File: src/rtl/panel_input.sv
// Front-panel input conditioning: synchronises and debounces six LED buttons plus the
// maintenance button, toggles per-LED enables on short presses and maintenance mode on a long hold.
module panel_input #(
    parameter int unsigned TICK_DIV       = 100000,
    parameter int unsigned DEBOUNCE_COUNT = 8,
    parameter int unsigned LONG_PRESS     = 2000
) (
    input  logic       clock,
    input  logic       reset,
    input  logic [5:0] buttons,
    input  logic       mtne_button,
    output logic [5:0] led_enable,
    output logic       mtne_mode,
    output logic [5:0] press_pulse
);

    localparam int unsigned TW = (TICK_DIV > 1) ? $clog2(TICK_DIV) : 1;
    localparam int unsigned DW = $clog2(DEBOUNCE_COUNT + 1);
    localparam int unsigned HW = $clog2(LONG_PRESS + 1);
    localparam logic [TW-1:0] TickLast = TW'(TICK_DIV - 1);
    localparam logic [DW-1:0] DbLast   = DW'(DEBOUNCE_COUNT - 1);
    localparam logic [HW-1:0] HoldLast = HW'(LONG_PRESS - 1);

    typedef enum logic [1:0] {StIdle, StHeld, StWaitRelease} mtne_state_e;

    logic [6:0]          sync1_q, sync2_q;
    logic [TW-1:0]       tick_cnt_q;
    logic                tick;
    logic [6:0]          stable_q, stable_dly_q, stable_next;
    logic [6:0][DW-1:0]  db_cnt_q, db_cnt_next;
    logic [6:0]          press;
    mtne_state_e         state_q, state_next;
    logic [HW-1:0]       hold_q;
    logic                hold_clear, hold_inc, mode_toggle;
    logic [5:0]          led_q, pulse_q;
    logic                mode_q;

    assign tick  = (tick_cnt_q == TickLast);
    assign press = stable_q & ~stable_dly_q;

    // Counter advances only on ticks that still disagree; agreement restarts the count.
    always_comb begin
        stable_next = stable_q;
        db_cnt_next = db_cnt_q;
        if (tick) begin
            for (int i = 0; i < 7; i++) begin
                if (sync2_q[i] == stable_q[i]) begin
                    db_cnt_next[i] = '0;
                end else if (db_cnt_q[i] == DbLast) begin
                    stable_next[i] = sync2_q[i];
                    db_cnt_next[i] = '0;
                end else begin
                    db_cnt_next[i] = db_cnt_q[i] + DW'(1);
                end
            end
        end
    end

    always_ff @(posedge clock or negedge reset) begin
        if (!reset) begin
            state_q <= StIdle;
        end else begin
            state_q <= state_next;
        end
    end

    always_comb begin
        state_next = state_q;
        unique case (state_q)
            StIdle:        if (press[6]) state_next = StHeld;
            StHeld: begin
                if (!stable_q[6]) begin
                    state_next = StIdle;
                end else if (tick && hold_q == HoldLast) begin
                    state_next = StWaitRelease;
                end
            end
            StWaitRelease: if (!stable_q[6]) state_next = StIdle;
            default:       state_next = StIdle;
        endcase
    end

    always_comb begin
        hold_clear  = (state_q == StIdle) && press[6];
        hold_inc    = (state_q == StHeld) && stable_q[6] && tick;
        mode_toggle = hold_inc && (hold_q == HoldLast);
    end

    always_ff @(posedge clock or negedge reset) begin
        if (!reset) begin
            sync1_q      <= '0;
            sync2_q      <= '0;
            tick_cnt_q   <= '0;
            stable_q     <= '0;
            stable_dly_q <= '0;
            db_cnt_q     <= '0;
            hold_q       <= '0;
            led_q        <= '0;
            pulse_q      <= '0;
            mode_q       <= 1'b0;
        end else begin
            sync1_q      <= {mtne_button, buttons};
            sync2_q      <= sync1_q;
            tick_cnt_q   <= tick ? '0 : tick_cnt_q + TW'(1);
            stable_q     <= stable_next;
            stable_dly_q <= stable_q;
            db_cnt_q     <= db_cnt_next;
            if (hold_clear) begin
                hold_q <= '0;
            end else if (hold_inc) begin
                hold_q <= hold_q + HW'(1);
            end
            pulse_q <= press[5:0];
            // Freeze uses the registered mode, so a same-clock mode toggle sees the old value.
            led_q   <= led_q ^ (press[5:0] & {6{~mode_q}});
            mode_q  <= mode_q ^ mode_toggle;
        end
    end

    assign led_enable  = led_q;
    assign mtne_mode   = mode_q;
    assign press_pulse = pulse_q;

endmodule

File: config.mk
export PLATFORM = asap7
export DESIGN_NAME = panel_input
export DESIGN_NICKNAME = d
export VERILOG_FILES = /design/src/rtl/panel_input.sv
export SDC_FILE = /design/constraint.sdc
export NUM_CORES = 1
export LEC_CHECK = 0
export BUFFER_PORTS_ARGS = -buffer_cell BUFx3_ASAP7_75t_R
export CAP_MARGIN = 20
export CORE_MARGIN = 1
export CORE_UTILIZATION = 55
export CORNER = BC
export DETAILED_ROUTE_END_ITERATION = 7
export PLACE_DENSITY = 0.82
export SYNTH_ARGS = -nofsm -noshare
export SYNTH_HDL_FRONTEND = slang
export SYNTH_SLANG_ARGS = --single-unit
File: constraint.sdc
# times in ps, capacitances in fF
create_clock -name clock -period 245 [get_ports clock]
set_clock_uncertainty 10 [all_clocks]
set_input_delay 12.25 -clock clock [delete_from_list [all_inputs] [get_ports clock]]
set_output_delay 12.25 -clock clock [all_outputs]
set_load 1 [all_outputs]
==> results by group, run 1 <==
GRT
  • GRT Util Overall: 0.0831
  • GRT overflow: 0
  • Number of global-route vias before repair: about 4200
  • Largest net degree at the start of global routing: 45
  • First-pass GRT wire length: 1.84 mm

Synthesis
  • Post-synth top area share: 0.568
  • Fraction of registers with async set/reset: 1.00
  • Post-synth top area cell: DFFASRHQNx1
  • Cell with the most instances after synthesis: DFFASRHQNx1
  • Number of distinct library cells after synthesis: 27
  • Top cells by count, synth: 99 x DFFASRHQNx1, 82 x INVx1, 37 x AO21x1, 25 x OR3x1, 20 x AND3x1
  • Synth Cell Area: between 60 and 70 µm²
  • Synth Warn #: 1
  • Syn avg cell area: between 0.15 and 0.2 µm²
  • Sequential fraction of the synthesis area: 0.568
  • Synth Register Bits: about 100
  • Primary FF master, synth: DFFASRHQNx1
  • Gate count of the mapped netlist: between 400 and 500
  • Synth area leaders: DFFASRHQNx1 57%, INVx1 5.4%, AO21x1 4.9%

Placement
  • PortBufs: 21
  • Estimated wirelength of the detail-placed design: around 740 µm
  • Routability cong.: about 0.52

Route
  • Initial DRC Count: between 100 and 150
  • Drc violations: 0
  • Total length of routed wires: between 1 and 1.5 mm
  • DRT Pass-1 Iters: 4
  • M4 WL: roughly 98 µm
  • Post-route ant nets: 0
  • DRT M2 WL: roughly 360 µm
  • Vias: approximately 4400
  • Routed length per instance: around 1.6 µm
  • WL M3: 583 µm
  • Via density per instance: between 6 and 7

Worst setup path
  • Worst Reg-to-Reg Cells: 5
  • CP Launch Type: register
  • Setup CP Type: register to register
  • Crit Reg-Reg Startpoint: tick_cnt_q[2]
  • Crit path max fanout: 8
  • Reg-to-Reg End: hold_q[8]
  • FF-to-FF setup slack: ~8.2 ps
  • Critical path capture point type: register
  • Worst EP required: 272 ps
  • Worst path arrival time: ~260 ps

STA
  • Max-slew violation count: 0
  • Final Hold Viols: 0
  • FMAX: roughly 4.2 GHz
  • Post-layout min period: approximately 240 ps
  • RSZ-0062 raised after global routing: false
  • Final setup fails: 0
  • Final period utilization: 0.967
  • Setup TNS: 0 ps
  • Least-Margin Pin Slew: 154 ps
  • Worst rel slew slack: 0.520

Die
  • IO Pins: 22
  • DIE AREA: 168 µm²
  • Chip Height: ~13 µm
  • Core ar.: between 100 and 150 µm²
  • Initial Util: 0.561
  • Die width: 13.0 µm
  • Num rows: 40

Power and ir drop
  • Pleak: about 37 nW
  • Power Density: 9610 mW/mm²
  • VDD IR-drop max: approximately 6.0 mV
  • PnR Total Power: roughly 0.00077 W

Job
  • Max-cap violations: 0

Layout
  • Syn-to-layout area delta: 22.0%
  • Final layout net count: 609
  • Fraction of layout cells with a size suffix above 1: 0.256
  • # diodes: 0

Clock tree
  • Clock transition at the registers of the reported paths: between 20 and 30 ps
  • Cts hold-fix bufs: 40
  • Worst-case clock buffer depth: 2
  • # Post-CTS Setup Buffers: 0
  • Latest clock arrival within the worst-skew pair: about 52 ps
  • CTS buffer count: 9
  • CTS tree: done
  • Root Buffer: BUFx4
  • TritonCTS sink count: 99
  • Post_cts resized: 0
  • H-Tree Depth: 3

Hold path
  • WHS Endpoint: sync1_q[3]
  • Worst min-delay path startpoint: buttons[3]
  • Worst hold path class: input port to register
  • WHS Path Cells: 6

Run status
  • Status: finished, final reports clean
==> layout by cell type, fill, tap and decap left out, types with 15 or more instances in the layout <==
| master | count |
|---|---|
| OR3x1 | 25 |
| BUFx3 | 33 |
| BUFx2 | 40 |
| AND4x1 | 17 |
| INVx1 | 82 |
| AO21x1 | 37 |
| DFFASRHQNx1 | 99 |
| OR4x1 | 15 |
| TIEHIx1 | 99 |
| AND2x2 | 15 |
| AND3x1 | 20 |
==> flip-flops by register name (all words and copies together), names as in the netlist <==
register / count
db_cnt_q: 28
tick_cnt_q: 17
hold_q: 11
stable_dly_q: 7
stable_q: 7
sync1_q: 7
sync2_q: 7
led_enable: 6
press_pulse: 6
state_q: 2
mtne_mode: 1
==> stage by stage <==
| step | hold slack, ps | cells | util | instance area [µm²] | worst slack, ps |
|---|---|---|---|---|---|
| 4_1_cts | 5.62 | 685 | 0.684 | 80.5 | 9.37 |
| 6_report | 5.47 | 685 | 0.684 | 80.5 | 8.20 |
| 3_5_place_dp | 2.49 | 629 | 0.637 | 75.1 | 13.9 |
| 2_1_floorplan | -14.7 | 524 | - | 70.3 | 4.82 |
| 5_1_grt | 5.66 | 685 | 0.684 | 80.5 | 1.98 |
| 3_3_place_gp | 2.44 | 629 | 0.637 | 75.1 | 16.2 |
==> kinds of logic (layout without fill, tap and decap cells) <==
| logic type | Yosys count | after routing | synth area share |
|---|---|---|---|
| flops | 99 | 99 | 0.568 |
| compound gates | 73 | 73 | 0.111 |
| simple gates | 136 | 136 | 0.194 |
| xor+xnor | 23 | 23 | 0.0559 |
| buf+inv | 94 | 175 | 0.0700 |
| other cells | 1 | 99 | 0.000662 |
==> worst max path at each step <==
stage                   from         to  depth (start not counted)  slack (ps)
4_1_cts        tick_cnt_q[2]  hold_q[8]                          5           9
5_1_grt        tick_cnt_q[2]  hold_q[8]                          5           2
3_5_place_dp   tick_cnt_q[2]  hold_q[8]                          5          14
2_1_floorplan  tick_cnt_q[0]  hold_q[8]                          7           5
6_report       tick_cnt_q[2]  hold_q[8]                          5           8
3_3_place_gp   tick_cnt_q[2]  hold_q[8]                          5          16
==> layout make-up <==
cell class,count,area [µm²]
clock buffers,9,0.919
clock inverters,7,1.62
fillers,594,37.3
inverters,82,3.59
multi-input cells,232,23.8
flip-flops and latches,99,37.5
well taps,80,2.33
tie cells,99,4.33
repair buffers,77,6.39
==> routing by layer <==
| layer | up-vias | share of wire | track usage |
|---|---|---|---|
| M3 | 242 | 0.55 | 0.182 |
| M7 | - | 0 | 0 |
| M4 | 22 | 0.092 | 0.0227 |
| M6 | 0 | 0 | 0 |
| M1 | 1657 | - | - |
| M2 | 2445 | 0.34 | 0.183 |
| M5 | 0 | 0.019 | 0.0175 |
==> where the power goes <==
part | switching (W) | internal (W)
clock network | 0.000241 | 0.000118
registers | 0.00000220 | 0.000356
logic | 0.0000362 | 0.0000203
total | 0.000279 | 0.000495
==> worst max-delay path, stage by stage, from the launching register on <==
cell and delay, ps:
DFFASRHQNx1 54, OR5x1 41, OR4x1 31, OR4x1 47, OR4x1 32, NAND2x1 8
(Power assumes the default switching activity.)
==> run 2, diff against run 1 <==
- CORE_ASPECT_RATIO: unset -> 2
- PLACE_DENSITY: 0.82 -> 0.8
- clock period: 245 -> 300 ps (I/O delays scaled with it)
==> run 2 against run 1 <==
Net effect:
- first-iteration DRC count shrank 55%
- total power fell by 20%
- global-route usage fell by 0.77 points
- worst setup slack better by 30 ps
- maximum frequency fell by 9.5%
- non-clock buffer count decreased by 14
- largest power group unchanged
==> results by group, run 2 (synthesized netlist as in run 1, its figures left out) <==
Run status
  • Status: finished, final reports clean

Placement
  • Estimated wirelength of the detail-placed design: 687 µm
  • Dpl cell area: about 75 µm²
  • PortBufs: 21
  • Placement Setup Slack: between 40 and 50 ps
  • Routability cong.: 0.514

Power and ir drop
  • Pleak: around 35 nW
  • VDD IR-drop max: 2.37 mV
  • Power Density: slightly below 8000 mW/mm²

Route
  • Drc violations: 0
  • Total length of routed wires: about 990 µm
  • Vias: approximately 4200
  • Routed length per instance: about 1.4 µm
  • Via density per instance: between 5 and 6
  • DRT Pass-1 Iters: 4
  • Post-route ant nets: 0
  • Initial DRC Count: between 50 and 60

Layout
  • Largest Register: db_cnt_q
  • Post-route cell area: ~79 µm²
  • Most frequent cells in the layout: 99 x DFFASRHQNx1, 99 x TIEHIx1, 82 x INVx1
  • Multi-input gate area in the final layout: between 20 and 25 µm²
  • Fraction of layout cells with a size suffix above 1: 0.239
  • # diodes: 0
  • Fillers: 573
  • Top Registers: db_cnt_q x28, tick_cnt_q x17, hold_q x11
  • Largest register FFs: 28
  • Final layout net count: just under 600
  • Reg area: ~38 µm²
  • Syn-to-layout area delta: 20.2%

STA
  • Min Hold Slack: about 3.7 ps
  • Final period utilization: 0.872
  • Final setup fails: 0
  • RSZ-0062 raised after global routing: false
  • Worst setup margin: 38.4 ps
  • Max-slew violation count: 0
  • Post-layout min period: around 260 ps
  • Worst rel slew slack: 0.571
  • Least-Margin Pin Slew: ~140 ps
  • Final Hold Viols: 0
  • FMAX: roughly 3.8 GHz
  • Setup TNS: 0 ps

GRT
  • First-pass GRT wire length: around 1.7 mm
  • GRT Util Overall: 0.0754
  • Largest net degree at the start of global routing: 81
  • GRT overflow: 0
  • Number of global-route vias before repair: between 3000 and 4000

Worst setup path
  • Critical path capture point type: register
  • CP Launch Type: register
  • Worst path arrival time: around 300 ps
  • Worst EP required: 336 ps
  • Setup CP Type: register to register
  • Crit path max fanout: 8

Die
  • Chip Height: around 17 µm
  • Initial Util: 0.560
  • Num rows: 57
  • DIE AREA: between 150 and 200 µm²
  • IO Pins: 22
  • Core ar.: between 100 and 150 µm²
  • Die width: between 9 and 10 µm

Clock tree
  • CTS buffer count: 9
  • Clock transition at the registers of the reported paths: between 20 and 25 ps
  • Root Buffer: BUFx4
  • Latest clock arrival within the worst-skew pair: 49 ps
  • CTS tree: done
  • TritonCTS sink count: 99
  • Worst-case clock buffer depth: 2
  • H-Tree Depth: 3

Job
  • Max-cap violations: 0

Hold path
  • Worst hold path class: input port to async pin
[run 2: cell types whose count changed in the layout (fill, tap and decap cells not counted)]
cell,delta
BUFx3,-11
CKINVDCx8,-1
INVx3,+2
BUFx8,+1
BUFx2,+1
INVx4,-2
CKINVDCx6p67,-2
BUFx6f,-2
BUFx12,+1
CKINVDCx5p33,-1
[run 2: area by class of cell]
class,instances,share of cell area
repair buffers,63,0.0637
tie cells,99,0.0545
clock inverters,3,0.00312
clock buffers,13,0.0185
multi-input cells,232,0.300
inverters,82,0.0452
flip-flops and latches,99,0.473
well taps,114,0.0419
[run 2: worst max-delay path: stages, from the launching register on]
cell,delay (ps)
DFFASRHQNx1,59
OR5x1,56
OR4x1,34
OR4x1,46
OA211x2,32
AO21x2,18
[run 2: what timing repair did]
| item | 4_1_cts | 5_1_grt |
|---|---|---|
| resized for setup | 0 | 0 |
| endpoints found under the hold margin | 36 | 0 |
| setup buffers | 0 | 0 |
| hold buffers | 39 | 0 |
[run 2: where the power goes]
part	leakage [nW]	internal, W	switching, W
Sequential	10.2	0.000291	0.00000185
Clock	1.33	0.000124	0.000161
Combinational	23.6	0.0000158	0.0000290
[run 2: routing by layer]
layer,part of all wire,wire [µm],vias to the layer above,track usage
M7,0,0,-,0
M6,0,0,0,0
M5,0.023,23,0,0.0249
M4,0.072,71,23,0.0174
M3,0.53,530,195,0.162
M2,0.37,366,2338,0.164
M1,-,-,1629,-
[run 2: path summary, 6_finish.rpt]
| check | from | endpoint | slack, ps | cells past startpoint |
|---|---|---|---|---|
| setup / recovery | tick_cnt_q[0] | hold_q[7] | 38 | 5 |
| hold / removal | reset | hold_q[7] | 4 | 5 |
| setup reg to reg | tick_cnt_q[0] | hold_q[7] | 38 | 5 |
| hold reg to reg | sync1_q[3] | sync2_q[3] | 18 | 1 |
| max in group asynchronous | reset | press_pulse[0] | 232 | 5 |
| min in group clock | buttons[0] | sync1_q[0] | 11 | 6 |
[run 2: per-stage QoR]
| step | total power (W) | std cells | utilization |
|---|---|---|---|
| floorplan | 0.000322 | 524 | - |
| global placement | 0.000336 | 650 | 0.634 |
| detailed placement | 0.000336 | 650 | 0.634 |
| CTS | 0.000625 | 705 | 0.673 |
| global route | 0.000640 | 705 | 0.673 |
| finish | 0.000623 | 705 | 0.673 |
==> run 3, diff against run 2 <==
- ABC_AREA: unset -> 1
- CORE_UTILIZATION: 55 -> 33
- PLACE_DENSITY: 0.8 -> 0.55
==> run 3 against run 2 <==
Net effect:
- total power is 4.0% higher
- sequential cell count unchanged
- maximum frequency rose by 7.3%
- critical path depth grew 2
- final cell count grew 9.9%
- cell area up 8.9%
- register-to-register slack improved by 18 ps
- clock power grew 8.4%
- sequential power is essentially flat
- die area grew 67%
- worst hold slack got worse by 1.3 ps
- combinational power grew 2%
- largest cell class unchanged
==> results by group, run 3 <==
STA
  • Final Hold Viols: 0
  • FMAX: 4.10 GHz
  • Post-layout min period: around 240 ps
  • RSZ-0062 raised after global routing: false
  • Final setup fails: 0
  • Max-slew violation count: 0
  • Setup TNS: 0 ps
  • Least-Margin Pin Slew: 126 ps
  • Final period utilization: 0.813
  • Worst rel slew slack: 0.607
  • Worst setup margin: between 50 and 60 ps

Route
  • Vias: 4243
  • WL M3: between 600 and 700 µm
  • Drc violations: 0
  • M4 WL: ~57 µm
  • DRT Pass-1 Iters: 2
  • DRT M2 WL: approximately 380 µm
  • Routed length per instance: 1.51 µm
  • Post-route ant nets: 0
  • Total length of routed wires: 1.17 mm
  • Initial DRC Count: 63
  • Via density per instance: 5.47

Power and ir drop
  • VDD IR-drop max: between 4 and 5 mV
  • Power Density: roughly 7500 mW/mm²
  • Pleak: approximately 39 nW

Layout
  • Multi-input gate area in the final layout: approximately 30 µm²
  • Top Registers: db_cnt_q x28, tick_cnt_q x17, hold_q x11
  • Most frequent cells in the layout: 99 x DFFASRHQNx1, 99 x TIEHIx1, 75 x INVx1
  • Final layout net count: about 630
  • Reg area: ~38 µm²
  • # diodes: 0
  • Fraction of layout cells with a size suffix above 1: 0.270
  • Largest register FFs: 28
  • Final Util: 0.406
  • Fillers: approximately 1100
  • Syn-to-layout area delta: 20.5%
  • Largest Register: db_cnt_q

Worst setup path
  • Critical path capture point type: register
  • Worst path arrival time: 271 ps
  • Worst EP required: between 300 and 400 ps
  • Reg-to-Reg End: db_cnt_q[17]
  • Setup CP Type: register to register
  • CP Launch Type: register
  • Crit path max fanout: 23
  • Crit Reg-Reg Startpoint: tick_cnt_q[0]
  • Worst Reg-to-Reg Cells: 7
  • FF-to-FF setup slack: about 56 ps

Synthesis
  • Syn avg cell area: about 0.16 µm²
  • Adder-cell share of the synthesized area: 0
  • Cell with the most instances after synthesis: DFFASRHQNx1
  • Post-synth top area cell: DFFASRHQNx1
  • Post-synthesis compound-gate area fraction: 0.148
  • Post-synth top area share: 0.523
  • Synth Warn #: 1
  • Synth Register Bits: 99
  • Synth Cell Area: between 70 and 80 µm²
  • Gate count of the mapped netlist: 453
  • Largest family of logic cells by synthesized area: simple AND/OR/NAND/NOR gates
  • Sequential fraction of the synthesis area: 0.523
  • Synth area leaders: DFFASRHQNx1 52%, AOI21x1 5.9%, XOR2x2 4.9%
  • Primary FF master, synth: DFFASRHQNx1
  • Simple-Gate Fraction of Synth Area: 0.211
  • Fraction of registers with async set/reset: 1.00
  • XOR/XNOR share of the synthesized area: 0.0537
  • Number of distinct library cells after synthesis: 30
  • Top cells by count, synth: 99 x DFFASRHQNx1, 75 x INVx1, 36 x AOI21x1, 33 x NAND2x1, 30 x NOR2x1

Die
  • Chip Height: approximately 23 µm
  • Initial Util: 0.337
  • Die width: ~12 µm
  • DIE AREA: about 280 µm²
  • Num rows: 76
  • Core ar.: about 210 µm²
  • IO Pins: 22

Clock tree
  • Root Buffer: BUFx4
  • Latest clock arrival within the worst-skew pair: ~52 ps
  • Clock transition at the registers of the reported paths: roughly 22 ps
  • TritonCTS sink count: ~100
  • CTS buffer count: 9
  • # Post-CTS Setup Buffers: 0
  • CTS tree: done
  • Worst-case clock buffer depth: 2
  • H-Tree Depth: 3

Placement
  • Estimated wirelength of the detail-placed design: about 830 µm
  • Routability cong.: 0.525
  • PortBufs: 21
  • Placement Setup Slack: 60.2 ps

GRT
  • First-pass GRT wire length: approximately 2 mm
  • GR Util M3: 0.126
  • GRT Util Overall: 0.0553
  • GRT M4 Usage: 0.0172
  • Largest net degree at the start of global routing: 63
  • M2 Use GR: 0.102
  • Number of global-route vias before repair: between 4000 and 5000
  • GRT overflow: 0
  • Most used routing layer: M3

Hold path
  • Worst hold path class: input port to async pin

Job
  • Max-cap violations: 0

Run status
  • Status: finished, final reports clean
-- run 3: cell count changes in the layout (fill, tap and decap cells not counted), moves of 8 or more --
cell,delta
OR3x1,-24
XNOR2x2,-8
NAND2x1,+20
OA21x2,+10
NOR2x1,+20
OAI21x1,+14
NAND3x1,+8
AOI21x1,+26
OR4x1,-12
NOR2x2,+8
XOR2x2,+9
AO21x1,-20
-- run 3: critical path, cell delays in order (launching register included) --
cell and delay [ps]:
DFFASRHQNx1 55, NOR2x2 17, NAND3x2 21, NOR2x2 17, NAND3x2 34, INVx3 38, OA21x2 26, NOR2x2 7
-- run 3: routing by layer --
metal / part of all wire / up-vias
M1: - / 1665
M2: 0.33 / 2425
M3: 0.59 / 127
M7: 0 / -
M5: 0.030 / 0
M6: 0 / 0
M4: 0.049 / 26
-- run 3: worst max path at each step --
stage | from | endpoint | slack [ps]
2_1_floorplan | tick_cnt_q[11] | mtne_mode | 94
3_3_place_gp | tick_cnt_q[0] | db_cnt_q[25] | 63
3_5_place_dp | tick_cnt_q[0] | db_cnt_q[25] | 60
4_1_cts | tick_cnt_q[0] | db_cnt_q[25] | 56
5_1_grt | tick_cnt_q[0] | db_cnt_q[25] | 46
6_report | tick_cnt_q[0] | db_cnt_q[17] | 56
-- run 3: kinds of logic after synthesis --
family	Yosys count
xor gates and xnor gates	24
buffers and inverters	89
AOI/OAI and AO/OA	97
and+or+nand+nor	143
DFF	99
other	1
-- run 3: power breakdown --
part | internal, W | total, W | switching, W
combinational | 0.0000159 | 0.0000459 | 0.0000300
sequential | 0.000291 | 0.000293 | 0.00000232
clock | 0.000129 | 0.000309 | 0.000179
total | 0.000436 | 0.000648 | 0.000212
-- run 3: cell type report --
class	instances	area share
Sequential cell	99	0.434
Clock buffer	11	0.0160
Tie cell	99	0.0501
Multi-Input combinational cell	264	0.342
Clock inverter	5	0.00556
Inverter	83	0.0442
Timing Repair Buffer	62	0.0568
Tap cell	152	0.0513
-- run 3: through the flow --
| stage | std cells | hold slack (ps) | cell area (µm²) | total power, W |
|---|---|---|---|---|
| 6_report | 775 | 2.43 | 86.5 | 0.000648 |
| 3_3_place_gp | 720 | 5.21 | 81.8 | 0.000337 |
| 2_1_floorplan | 551 | -11.9 | 76.0 | 0.000323 |
| 3_5_place_dp | 720 | 5.25 | 81.8 | 0.000338 |
| 4_1_cts | 775 | 4.25 | 86.5 | 0.000659 |
| 5_1_grt | 775 | 3.80 | 86.5 | 0.000677 |
-- run 3: timing repair --
action,CTS,global route
hold endpoints to repair,44,0
hold buffers,39,0
gates resized for setup,0,0
